`src/rtl/vga_pkg.sv`:
```
// Shared VGA definitions: default timing, RGB888 colours and the pixel-source FSM states.
package vga_pkg;

    localparam int unsigned H_VALID_DEF = 640;
    localparam int unsigned V_VALID_DEF = 480;

    typedef logic [23:0] rgb_t;

    localparam rgb_t BLACK  = 24'h000000;
    localparam rgb_t WHITE  = 24'hFFFFFF;
    localparam rgb_t RED    = 24'hFF0000;
    localparam rgb_t GREEN  = 24'h00FF00;
    localparam rgb_t BLUE   = 24'h0000FF;
    localparam rgb_t YELLOW = 24'hFFFF00;

    typedef enum logic {WAIT_SOF, RUN} state_e;

endpackage

```
`src/rtl/pic_window_src_if.sv`:
```
// Bundle between the display driver, the picture ROM and the pixel source stage.
interface pic_window_src_if
    import vga_pkg::*;
#(
    parameter int unsigned ADDR_W = 16
);
    logic [11:0]       H_Addr;
    logic [11:0]       V_Addr;
    logic              DataReq;
    logic [ADDR_W-1:0] Rom_Addr;
    logic              Rom_Rden;
    rgb_t              Rom_Q;
    rgb_t              Data;
    logic              Data_Valid;
    logic              Frame_Start;
    logic              Sync_Err;

    // Pixel source side.
    modport slave (
        input  H_Addr, V_Addr, DataReq, Rom_Q,
        output Rom_Addr, Rom_Rden, Data, Data_Valid, Frame_Start, Sync_Err
    );

    // Driver plus ROM side.
    modport master (
        output H_Addr, V_Addr, DataReq, Rom_Q,
        input  Rom_Addr, Rom_Rden, Data, Data_Valid, Frame_Start, Sync_Err
    );

endinterface

```
`src/rtl/pipe_delay.sv`:
```
// Fixed-depth shift register with synchronous clear.
module pipe_delay #(
    parameter int unsigned WIDTH = 1,
    parameter int unsigned DEPTH = 2
) (
    input  logic             clk,
    input  logic             clr,
    input  logic [WIDTH-1:0] din,
    output logic [WIDTH-1:0] dout
);

    logic [WIDTH-1:0] stage_q [DEPTH];

    // Shift din through DEPTH stages; clear empties the whole line.
    always_ff @(posedge clk) begin
        if (clr) begin
            for (int i = 0; i < DEPTH; i++) stage_q[i] <= '0;
        end else begin
            stage_q[0] <= din;
            for (int i = 1; i < DEPTH; i++) stage_q[i] <= stage_q[i-1];
        end
    end

    assign dout = stage_q[DEPTH-1];

endmodule

```
`src/rtl/pic_window_src.sv`:
```
// Pixel source: picture ROM pixels inside a centred window, background colour elsewhere.
module pic_window_src
    import vga_pkg::*;
#(
    parameter int unsigned H_VALID  = H_VALID_DEF,
    parameter int unsigned V_VALID  = V_VALID_DEF,
    parameter int unsigned PIC_W    = 600,
    parameter int unsigned PIC_H    = 100,
    parameter int unsigned ADDR_W   = 16,
    parameter int unsigned ROM_LAT  = 1,
    parameter rgb_t        BG_COLOR = WHITE
) (
    input  logic            Clk,
    input  logic            Rst,
    pic_window_src_if.slave bus
);

    localparam int unsigned     X0        = (H_VALID - PIC_W) / 2;
    localparam int unsigned     Y0        = (V_VALID - PIC_H) / 2;
    localparam longint unsigned PIC_SIZE  = longint'(PIC_W) * longint'(PIC_H);
    localparam logic [11:0]     X_LO      = 12'(X0);
    localparam logic [11:0]     X_HI      = 12'(X0 + PIC_W);
    localparam logic [11:0]     Y_LO      = 12'(Y0);
    localparam logic [11:0]     Y_HI      = 12'(Y0 + PIC_H);
    localparam logic [ADDR_W-1:0] LAST_ADDR = ADDR_W'(PIC_SIZE - 1);

    if (PIC_W > H_VALID || PIC_H > V_VALID || PIC_SIZE > (64'd1 << ADDR_W) ||
        ROM_LAT < 1 || ROM_LAT > 3) begin : g_bad_params
        $fatal(1, "pic_window_src: illegal parameter set");
    end

    state_e            state_q, state_d;
    logic [ADDR_W-1:0] cnt_q, cnt_d;
    logic [ADDR_W-1:0] addr_q, addr_d;
    logic              rden_q, rden_d;
    logic              err_q, err_d;
    logic              fs_q;
    rgb_t              data_q, data_d;
    logic              valid_q;
    logic              in_win, sof, rd_en, win_dly;

    assign in_win = bus.DataReq && (bus.H_Addr >= X_LO) && (bus.H_Addr < X_HI) &&
                    (bus.V_Addr >= Y_LO) && (bus.V_Addr < Y_HI);
    assign sof    = bus.DataReq && (bus.H_Addr == 12'd0) && (bus.V_Addr == 12'd0);
    // A sof in WAIT_SOF already belongs to the new frame, so it may read too.
    assign rd_en  = in_win && ((state_q == RUN) || sof);

    // Flag tracks the read through ROM_LAT cycles of ROM plus the address register.
    pipe_delay #(
        .WIDTH (1),
        .DEPTH (ROM_LAT + 1)
    ) u_win_dly (
        .clk  (Clk),
        .clr  (Rst),
        .din  (rd_en),
        .dout (win_dly)
    );

    // Next-state: FSM, frame-aligned address counter, sync check and output mux.
    always_comb begin
        state_d = state_q;
        cnt_d   = cnt_q;
        addr_d  = addr_q;
        rden_d  = 1'b0;
        err_d   = err_q;
        data_d  = win_dly ? bus.Rom_Q : BG_COLOR;
        if (state_q == WAIT_SOF && sof) state_d = RUN;
        if (sof) begin
            // Previous frame must have consumed exactly PIC_SIZE pixels.
            if (state_q == RUN && cnt_q != '0) err_d = 1'b1;
            cnt_d = '0;
        end
        if (rd_en) begin
            rden_d = 1'b1;
            addr_d = sof ? '0 : cnt_q;
            if (sof) cnt_d = ADDR_W'(1);
            else     cnt_d = (cnt_q == LAST_ADDR) ? '0 : cnt_q + 1'b1;
        end
    end

    // State and output registers with synchronous reset.
    always_ff @(posedge Clk) begin
        if (Rst) begin
            state_q <= WAIT_SOF;
            cnt_q   <= '0;
            addr_q  <= '0;
            rden_q  <= 1'b0;
            err_q   <= 1'b0;
            fs_q    <= 1'b0;
            data_q  <= BG_COLOR;
            valid_q <= 1'b0;
        end else begin
            state_q <= state_d;
            cnt_q   <= cnt_d;
            addr_q  <= addr_d;
            rden_q  <= rden_d;
            err_q   <= err_d;
            fs_q    <= sof;
            data_q  <= data_d;
            valid_q <= win_dly;
        end
    end

    assign bus.Rom_Addr    = addr_q;
    assign bus.Rom_Rden    = rden_q;
    assign bus.Data        = data_q;
    assign bus.Data_Valid  = valid_q;
    assign bus.Frame_Start = fs_q;
    assign bus.Sync_Err    = err_q;

endmodule

```
`src/flat_wrapper.sv`:
```
// flat-port wrapper written by rule: the top's interface ports become plain ports
module pic_window_src_flat import vga_pkg::*;
#(
    parameter int unsigned H_VALID  = H_VALID_DEF,
    parameter int unsigned V_VALID  = V_VALID_DEF,
    parameter int unsigned PIC_W    = 600,
    parameter int unsigned PIC_H    = 100,
    parameter int unsigned ADDR_W   = 16,
    parameter int unsigned ROM_LAT  = 1,
    parameter rgb_t        BG_COLOR = WHITE
)
  (Clk, Rst, bus_H_Addr, bus_V_Addr, bus_DataReq, bus_Rom_Q, bus_Rom_Addr, bus_Rom_Rden, bus_Data, bus_Data_Valid, bus_Frame_Start, bus_Sync_Err);
  pic_window_src_if #(.ADDR_W(ADDR_W)) bus_i ();
  input  logic Clk;
  input  logic Rst;
  input wire logic [$bits(bus_i.H_Addr)-1:0] bus_H_Addr;
  input wire logic [$bits(bus_i.V_Addr)-1:0] bus_V_Addr;
  input wire logic [$bits(bus_i.DataReq)-1:0] bus_DataReq;
  input wire logic [$bits(bus_i.Rom_Q)-1:0] bus_Rom_Q;
  output wire logic [$bits(bus_i.Rom_Addr)-1:0] bus_Rom_Addr;
  output wire logic [$bits(bus_i.Rom_Rden)-1:0] bus_Rom_Rden;
  output wire logic [$bits(bus_i.Data)-1:0] bus_Data;
  output wire logic [$bits(bus_i.Data_Valid)-1:0] bus_Data_Valid;
  output wire logic [$bits(bus_i.Frame_Start)-1:0] bus_Frame_Start;
  output wire logic [$bits(bus_i.Sync_Err)-1:0] bus_Sync_Err;
  assign bus_i.H_Addr = bus_H_Addr;
  assign bus_i.V_Addr = bus_V_Addr;
  assign bus_i.DataReq = bus_DataReq;
  assign bus_i.Rom_Q = bus_Rom_Q;
  assign bus_Rom_Addr = bus_i.Rom_Addr;
  assign bus_Rom_Rden = bus_i.Rom_Rden;
  assign bus_Data = bus_i.Data;
  assign bus_Data_Valid = bus_i.Data_Valid;
  assign bus_Frame_Start = bus_i.Frame_Start;
  assign bus_Sync_Err = bus_i.Sync_Err;
  pic_window_src #(.H_VALID(H_VALID), .V_VALID(V_VALID), .PIC_W(PIC_W), .PIC_H(PIC_H), .ADDR_W(ADDR_W), .ROM_LAT(ROM_LAT), .BG_COLOR(BG_COLOR)) u_core (.Clk(Clk), .Rst(Rst), .bus(bus_i));
endmodule
```
`config.mk`:
```
export PLATFORM = ihp-sg13g2
export DESIGN_NAME = pic_window_src_flat
export DESIGN_NICKNAME = d
export VERILOG_FILES = /design/src/rtl/vga_pkg.sv /design/src/rtl/pic_window_src_if.sv /design/src/rtl/pipe_delay.sv /design/src/rtl/pic_window_src.sv /design/src/flat_wrapper.sv
export SDC_FILE = /design/constraint.sdc
export NUM_CORES = 1
export LEC_CHECK = 0
export ABC_AREA = 1
export BUFFER_PORTS_ARGS = -buffer_cell sg13g2_buf_4
export CAP_MARGIN = 0
export CORE_MARGIN = 25
export CORE_UTILIZATION = 50
export CTS_CLUSTER_DIAMETER = 40
export DETAILED_ROUTE_END_ITERATION = 8
export HOLD_SLACK_MARGIN = 0.1
export PLACE_DENSITY = 0.79
export SYNTH_ARGS = -nofsm -noshare
export SYNTH_HDL_FRONTEND = slang
export SYNTH_HIERARCHICAL = 1
export SYNTH_SLANG_ARGS = --single-unit
```
`constraint.sdc`:
```
create_clock -name Clk -period 3.3 [get_ports Clk]
set_input_delay 0.495 -clock Clk [delete_from_list [all_inputs] [get_ports Clk]]
set_output_delay 0.495 -clock Clk [all_outputs]
set_load 0.02 [all_outputs]
```
==> results.txt, run 1 <==
----------------------------------------------------
[Placement]
  Placed wire-length estimate after detailed placement ... ~9500 um
  Placed cell count ... around 480
  Port-buffer cells ... 94
  Post-placement setup slack ... 1.27 ns
  Final RePlAce weighted congestion ... between 0.5 and 0.6
  Post-Place Cell Area ... around 0.0070 mm2

[Yosys]
  Synthesized area per cell ... roughly 16 um2
  Cell type contributing the most total cell area after synthesis ... dfrbpq_1
  Most used standard cells in the synthesized netlist ... dfrbpq_1 (63), nor2_1 (42), inv_1 (36), nand2_1 (36), nand2b_1 (27)
  Dominant synthesized flop cell ... dfrbpq_1
  Cell types occupying the most area after synthesis ... dfrbpq_1 (59%), nor2_1 (5.8%), nand2_1 (5.0%), nand2b_1 (4.7%), a21oi_1 (4.2%)
  Cell with the most instances after synthesis ... dfrbpq_1
  Post-synthesis sequential area ratio ... 0.590
  Largest family of logic cells by synthesized area ... simple AND/OR/NAND/NOR gates
  Share of the synthesized area in the top cell type ... 0.590
  Simple-gate area share of the yosys netlist ... 0.279
  Number of instances in the synthesized netlist ... ~320
  Area fraction in compound gates after synthesis ... 0.0603
  Yosys synthesis warning count ... 5
  Parity-gate share of the synthesized area counting xor and xnor cells ... 0.00277
  Cell Area, Synth ... ~0.0052 mm2
  Count of different cell masters after synthesis ... 27
  #FFs+latches synth ... 63
  Multiplexer area fraction after synthesis ... 0

[Die]
  Floorplan row count ... 26
  Floorplan die width ... around 150 um
  Core Area ... 0.0100 mm2
  Starting Density ... 0.523
  Total Die Area ... roughly 0.023 mm2
  Number of tapcells ... 0
  Ports ... 95
  Die Y-Extent ... approximately 150 um

[Worst setup path]
  Required time at the endpoint of the critical path ... between 3 and 4 ns
  Count of cell instances traversed by the critical path ... 12
  Register-to-Register Path Depth ... 10
  Dominant delay contributor by cell family on the critical path ... simple AND/OR/NAND/NOR gates
  Crit Path Category ... input pin to flop
  CP startpoint kind ... input pin
  Peak per-stage delay on the critical path ... ~0.27 ns
  Cell chain of the critical path ... buf_4 -> nor4_2 -> nand2_1 -> nor2_1 -> nand2_1 -> nand2_1 -> nand3_1 -> inv_2 -> buf_1 -> buf_1 -> o21ai_1 -> a21oi_1
  Most frequent CP cell ... nand2_1
  Standard cell with the maximum stage delay on the critical path ... nand3_1
  Crit path max fanout ... 8
  CP Data Arrival Time ... roughly 1.9 ns
  Worst setup EP type ... flop
  Buffers and inverters on the worst path ... 4

[Power and ir drop]
  Leakage power ... between 200 and 250 nW
  Power share of the sequential group ... 0.612
  Comb pwr share ... 0.037
  Post-layout power ... between 0.0015 and 0.002 W
  Clock share of power ... 0.351
  Net switching power of the design ... roughly 0.00023 W
  Power density of the placed cells ... about 220 mW/mm2
  Internal power summed over all cells ... roughly 0.0014 W
  Switching part of the total ... 0.141
  Peak supply drop ... between 1.5 and 2 mV

[STA]
  Worst-case clock skew ... about 0.0014 ns
  Total setup violations reported at the end of the flow ... 0
  Setup repair after global routing missed its margin ... false
  Pins over their fanout limit ... 1
  Sum Neg Setup Slack ... 0 ns
  Crit path time final ... about 1.7 ns
  Least setup slack across all paths after layout ... between 1.5 and 2 ns
  Achievable clock frequency ... ~590 MHz
  Count of final max-slew check failures ... 0
  Hold Fails Final Rpt ... 0
  Relative slew slack ... 0.877
  Tightest Pin Transition ... 0.307 ns
  Share of the clock period used by the worst path ... 0.512

[Clock network]
  Post-CTS resize count ... 0
  Count of hold buffers inserted by post-cts repair ... 0
  Number of buffers inserted to repair setup after CTS ... 0
  Clock buffers created by TritonCTS ... 17
  CTS max path bufs ... 2
  TritonCTS clock tree ... done
  Clock insertion delay at the later pin of the skew report ... about 0.33 ns
  Clock-pin slew on the worst setup and hold paths ... 0.03 ns
  Cell at the root of the clock tree ... buf_4
  # clock sinks ... 63
  H-tree lvl count ... 4

[Drt]
  Antenna-violating nets left ... 0
  Total wire length ... between 10000 and 15000 um
  Drc violations ... 0
  Number of iterations in the first detailed-routing pass ... 4
  Iteration-0 DRC count of the detailed router ... 130
  Average routed wire per standard cell ... 23.0 um
  Vias ... about 2.5k
  Routed vias/inst ... about 5.0

[Finish]
  Number of antenna diodes ... 0
  Sequential standard cell area ... about 0.0031 mm2
  Share of final-layout standard cells stronger than drive strength 1 ... 0.252
  Combined area of the multi-input logic cells ... approximately 0.0018 mm2
  Final design instance area without fill ... ~0.0074 mm2
  FILL cells ... ~460
  Layout-stage area growth over the synthesis result ... 41.8%
  Layout net count ... approximately 550
  Layout Cells excl Fill ... around 500

[Hold path]
  Worst Hold Depth ... 2
  Worst hold path class ... flop to flop

[Flow run]
  Number of maximum-capacitance violations ... 0

[GRT]
  Overall global routing resource usage ... 0.0692
  GRT overflow ... 0
  Global-route wire length before repair ... roughly 18000 um
  Number of global-route vias before repair ... around 2.6k
  Antenna violations before repair ... 0
  Pin count of the biggest net entering global routing ... 17

[Outcome]
  Status ... finished with violations
  Violations in the final reports ... fanout limit

----------------------------------------------------
-- worst paths after layout --
| check | startpoint | end | slack [ns] |
|---|---|---|---|
| worst max-delay path | bus_H_Addr[11] | u_core/bus.Rom_Addr[12] | 1.61 |
| worst min-delay path | u_core/u_win_dly/stage_q[0][0] | u_core/u_win_dly/stage_q[0][1] | 0.26 |
| worst max register to register | u_core/cnt_q[1] | u_core/cnt_q[15] | 1.80 |
| worst min register to register | u_core/u_win_dly/stage_q[0][0] | u_core/u_win_dly/stage_q[0][1] | 0.26 |
-- flip-flops by register name, summed over array words and instances, names as in the netlist --
register / count
u_core/bus.Data: 24
u_core/bus.Rom_Addr: 16
u_core/cnt_q: 16
u_core/u_win_dly/stage_q: 2
u_core/bus.Data_Valid: 1
u_core/bus.Frame_Start: 1
u_core/bus.Rom_Rden: 1
u_core/bus.Sync_Err: 1
u_core/state_q: 1
-- worst reg2reg max path, stage delays in order (launching register included) --
cell and delay [ns]:
dfrbpq_1 0.20, nand2_2 0.10, nor2_2 0.09, nand3_1 0.16, nor3_2 0.17, nand3_1 0.20, nor3_2 0.16, nand3_1 0.10
nand2_1 0.06, nand2_1 0.07, a21oi_2 0.07
-- power groups by stage --
stage / logic [W] / clock network, W / registers, W
floorplan: 0.0000209 / 0 / 0.00100
global route: 0.0000664 / 0.000614 / 0.000990
detailed placement: 0.0000589 / 0 / 0.00100
CTS: 0.0000592 / 0.000579 / 0.000990
finish: 0.0000606 / 0.000568 / 0.000991
global placement: 0.0000576 / 0 / 0.00100
-- per-layer routing --
layer	track usage	part of all wire	wire length [um]	up-vias
Metal5	0	0	0	-
Metal4	0.00231	0.017	194	0
Metal3	0.108	0.44	5010	35
Metal2	0.175	0.54	6220	1092
Metal1	-	-	-	1370
-- final cells by class --
cell class | instances | share of cell area
timing repair buffer | 109 | 0.199
clock inverter | 1 | 0.000733
tie | 63 | 0.0616
clock buffer | 17 | 0.0528
sequential | 63 | 0.416
multi-input combinational | 204 | 0.241
inverter | 39 | 0.0293
-- per-stage QoR --
stage	hold WS [ns]	utilization
2_1_floorplan	0.240	-
3_3_place_gp	0.243	0.702
3_5_place_dp	0.250	0.702
4_1_cts	0.259	0.742
5_1_grt	0.266	0.742
6_report	0.256	0.742
-- cell families after synthesis --
group / Yosys count
xor+xnor: 1
other cells: 2
buf+inv: 52
compound gates: 34
flops: 63
simple gates: 169
-- layout by cell type, fill, tap and decap left out --
master,count
nor4_1,5
o21ai_1,8
dfrbpq_1,63
nor4_2,1
or2_1,1
a21oi_2,1
nor2b_1,5
nand3b_1,2
nor3_2,2
tiehi,63
xnor2_1,1
a22oi_1,1
a21oi_1,24
buf_8,16
nor2_2,4
nor3_1,16
buf_1,15
nand2b_1,27
buf_4,95
nand4_1,4
inv_2,3
and3_1,1
nor2_1,42
nand3_1,20
nand2_2,3
inv_1,37
nand2_1,36
Power figures use the tool's default switching activity.
==> run 2, diff against run 1 <==
clock period = 1.56 ns   (was 3.3 ns; I/O delays follow)
==> run 2 against run 1 <==
  * The flow still finishes with violations (fanout limit)
  * Sequential share of layout area decreased by 2.4 points
  * Combinational power grew to 2.8 times the previous value
  * Global-route usage grew 0.79 points
  * Clock-buffer cell count unchanged
  * Clock skew increased by 0.0012 ns
  * Critical path type is now flop to flop
  * Largest cell class unchanged
==> results.txt, run 2 (same netlist as run 1, synthesis figures left out) <==
----------------------------------------------------
[Outcome]
  Status ... finished with violations
  Violations in the final reports ... fanout limit

[Clock network]
  Post-CTS resize count ... 0
  Clock buffers created by TritonCTS ... 17
  # clock sinks ... 63
  Number of buffers inserted to repair setup after CTS ... 0
  Cell at the root of the clock tree ... buf_4
  CTS max path bufs ... 2
  Clock-pin slew on the worst setup and hold paths ... roughly 0.030 ns
  Count of hold buffers inserted by post-cts repair ... 24
  TritonCTS clock tree ... done
  H-tree lvl count ... 4
  Clock insertion delay at the later pin of the skew report ... approximately 0.33 ns

[Drt]
  Number of iterations in the first detailed-routing pass ... 4
  Metal4 routed WL ... roughly 310 um
  Vias ... approximately 2.7k
  Antenna-violating nets left ... 0
  Routed vias/inst ... 5.17
  Drc violations ... 0
  Wl on Metal2 ... between 7000 and 8000 um
  Total wire length ... between 10000 and 15000 um
  Iteration-0 DRC count of the detailed router ... 189
  Total Metal3 wirelength after detailed routing ... ~5600 um
  Average routed wire per standard cell ... 24.7 um

[Hold path]
  Hold worst-path end ... u_core/bus.Data[16]
  Worst Hold Depth ... 2
  Worst hold path class ... input pin to flop
  Hold path startpoint ... bus_Rom_Q[16]

[STA]
  Tightest Pin Transition ... approximately 0.32 ns
  Worst-case clock skew ... 0.00262 ns
  Achievable clock frequency ... slightly above 700 MHz
  Relative slew slack ... 0.872
  Least setup slack across all paths after layout ... ~0.14 ns
  Hold Fails Final Rpt ... 0
  Sum Neg Setup Slack ... 0 ns
  Share of the clock period used by the worst path ... 0.910
  Count of final max-slew check failures ... 0
  Pins over their fanout limit ... 1
  Setup repair after global routing missed its margin ... false
  Crit path time final ... 1.42 ns
  Total setup violations reported at the end of the flow ... 0

[Die]
  Starting Density ... 0.523
  Core Area ... approximately 0.010 mm2
  Die Y-Extent ... about 150 um
  Number of tapcells ... 0
  Floorplan row count ... 26
  Total Die Area ... 0.0232 mm2
  Floorplan die width ... around 150 um
  Ports ... 95

[Finish]
  Most frequent standard cell in the layout excluding fill and tap cells ... buf_4
  Number of antenna diodes ... 0
  Most used cells in the layout excluding fill and tap cells ... buf_4 (95), dfrbpq_1 (63), tiehi (63)
  Share of final-layout standard cells stronger than drive strength 1 ... 0.245
  Layout-stage area growth over the synthesis result ... 50.6%
  Layout net count ... 578
  Layout Cells excl Fill ... 526
  Number of flip-flops in the largest register ... 24
  Final design instance area without fill ... between 0.007 and 0.008 mm2

[GRT]
  Global-route wire length before repair ... around 20000 um
  Number of global-route vias before repair ... 2871
  Pin count of the biggest net entering global routing ... 17
  GRT overflow ... 0
  Overall global routing resource usage ... 0.0771
  Antenna violations before repair ... 0

[Placement]
  Placed cell count ... ~480
  Final RePlAce weighted congestion ... ~0.55
  Placed wire-length estimate after detailed placement ... 9570 um
  Post-placement setup slack ... 0.0392 ns
  Port-buffer cells ... 94
  Post-Place Cell Area ... between 0.007 and 0.008 mm2

[Worst setup path]
  Required time at the endpoint of the critical path ... ~1.8 ns
  CP startpoint kind ... flop
  Standard cell with the maximum stage delay on the critical path ... dfrbpq_1
  End of the worst register-to-register path ... u_core/cnt_q[14]
  Worst setup EP type ... flop
  Register-to-Register Path Depth ... 10
  Buffers and inverters on the worst path ... 0
  Most frequent CP cell ... nand3_1
  Crit Path Category ... flop to flop
  Crit path max fanout ... 4
  Peak per-stage delay on the critical path ... roughly 0.2 ns
  Startpoint of the worst register-to-register path ... u_core/cnt_q[0]
  Worst R2R Setup Slack ... around 0.14 ns
  CP Data Arrival Time ... between 1.5 and 2 ns
  Dominant delay contributor by cell family on the critical path ... simple AND/OR/NAND/NOR gates
  Cell chain of the critical path ... nand2_2 -> nor2_2 -> nand3_1 -> nor3_2 -> nand3_1 -> nor3_2 -> nand2_2 -> nand2_1 -> nand3_1 -> a21oi_1

[Power and ir drop]
  Power density of the placed cells ... ~440 mW/mm2
  Peak supply drop ... 5.68 mV
  Leakage power ... 200 nW
  Post-layout power ... ~0.0035 W

[Flow run]
  Number of maximum-capacitance violations ... 0

----------------------------------------------------
-- run 2: changes by cell type in the layout (fill, tap and decap cells not counted) --
| cell | delta |
|---|---|
| buf_1 | +2 |
| buf_2 | +3 |
| buf_8 | +1 |
| dlygate4sd3_1 | +24 |
-- run 2: metrics by stage --
stage	util	hold WS (ns)
3_5_place_dp	0.709	0.244
3_3_place_gp	0.709	0.246
4_1_cts	0.788	0.132
2_1_floorplan	-	0.240
6_report	0.788	0.137
5_1_grt	0.788	0.121
-- run 2: worst max-delay path by stage --
stage	start	end	slack [ns]	depth (start not counted)
after floorplan	bus_H_Addr[11]	u_core/bus.Rom_Addr[13]	0.25	12
after global placement	bus_H_Addr[11]	u_core/cnt_q[6]	0.11	11
after detailed placement	bus_V_Addr[5]	u_core/bus.Rom_Addr[7]	0.04	12
after CTS	u_core/cnt_q[0]	u_core/cnt_q[14]	0.14	10
after global routing	u_core/cnt_q[0]	u_core/cnt_q[14]	0.01	10
final	u_core/cnt_q[0]	u_core/cnt_q[14]	0.14	10
-- run 2: metal layers --
| layer | up-vias | GRT usage | part of all wire |
|---|---|---|---|
| Metal5 | - | 0 | 0.000077 |
| Metal4 | 2 | 0.00115 | 0.024 |
| Metal3 | 58 | 0.118 | 0.43 |
| Metal2 | 1242 | 0.199 | 0.54 |
| Metal1 | 1420 | - | - |
-- run 2: final cells by class --
| class | instances | area [um2] |
|---|---|---|
| timing repair buffer | 139 | 1930 |
| clock inverter | 1 | 5.44 |
| tie | 63 | 457 |
| clock buffer | 17 | 392 |
| fill | 389 | 2120 |
| sequential | 63 | 3090 |
| inverter | 39 | 218 |
| multi-input combinational | 204 | 1790 |
-- run 2: where the power goes --
part	switching [W]	total, W	internal [W]
clock network	0.000457	0.00123	0.000773
logic	0.0000631	0.000172	0.000109
registers	0.000000000000459	0.00210	0.00209
total	0.000520	0.00350	0.00298
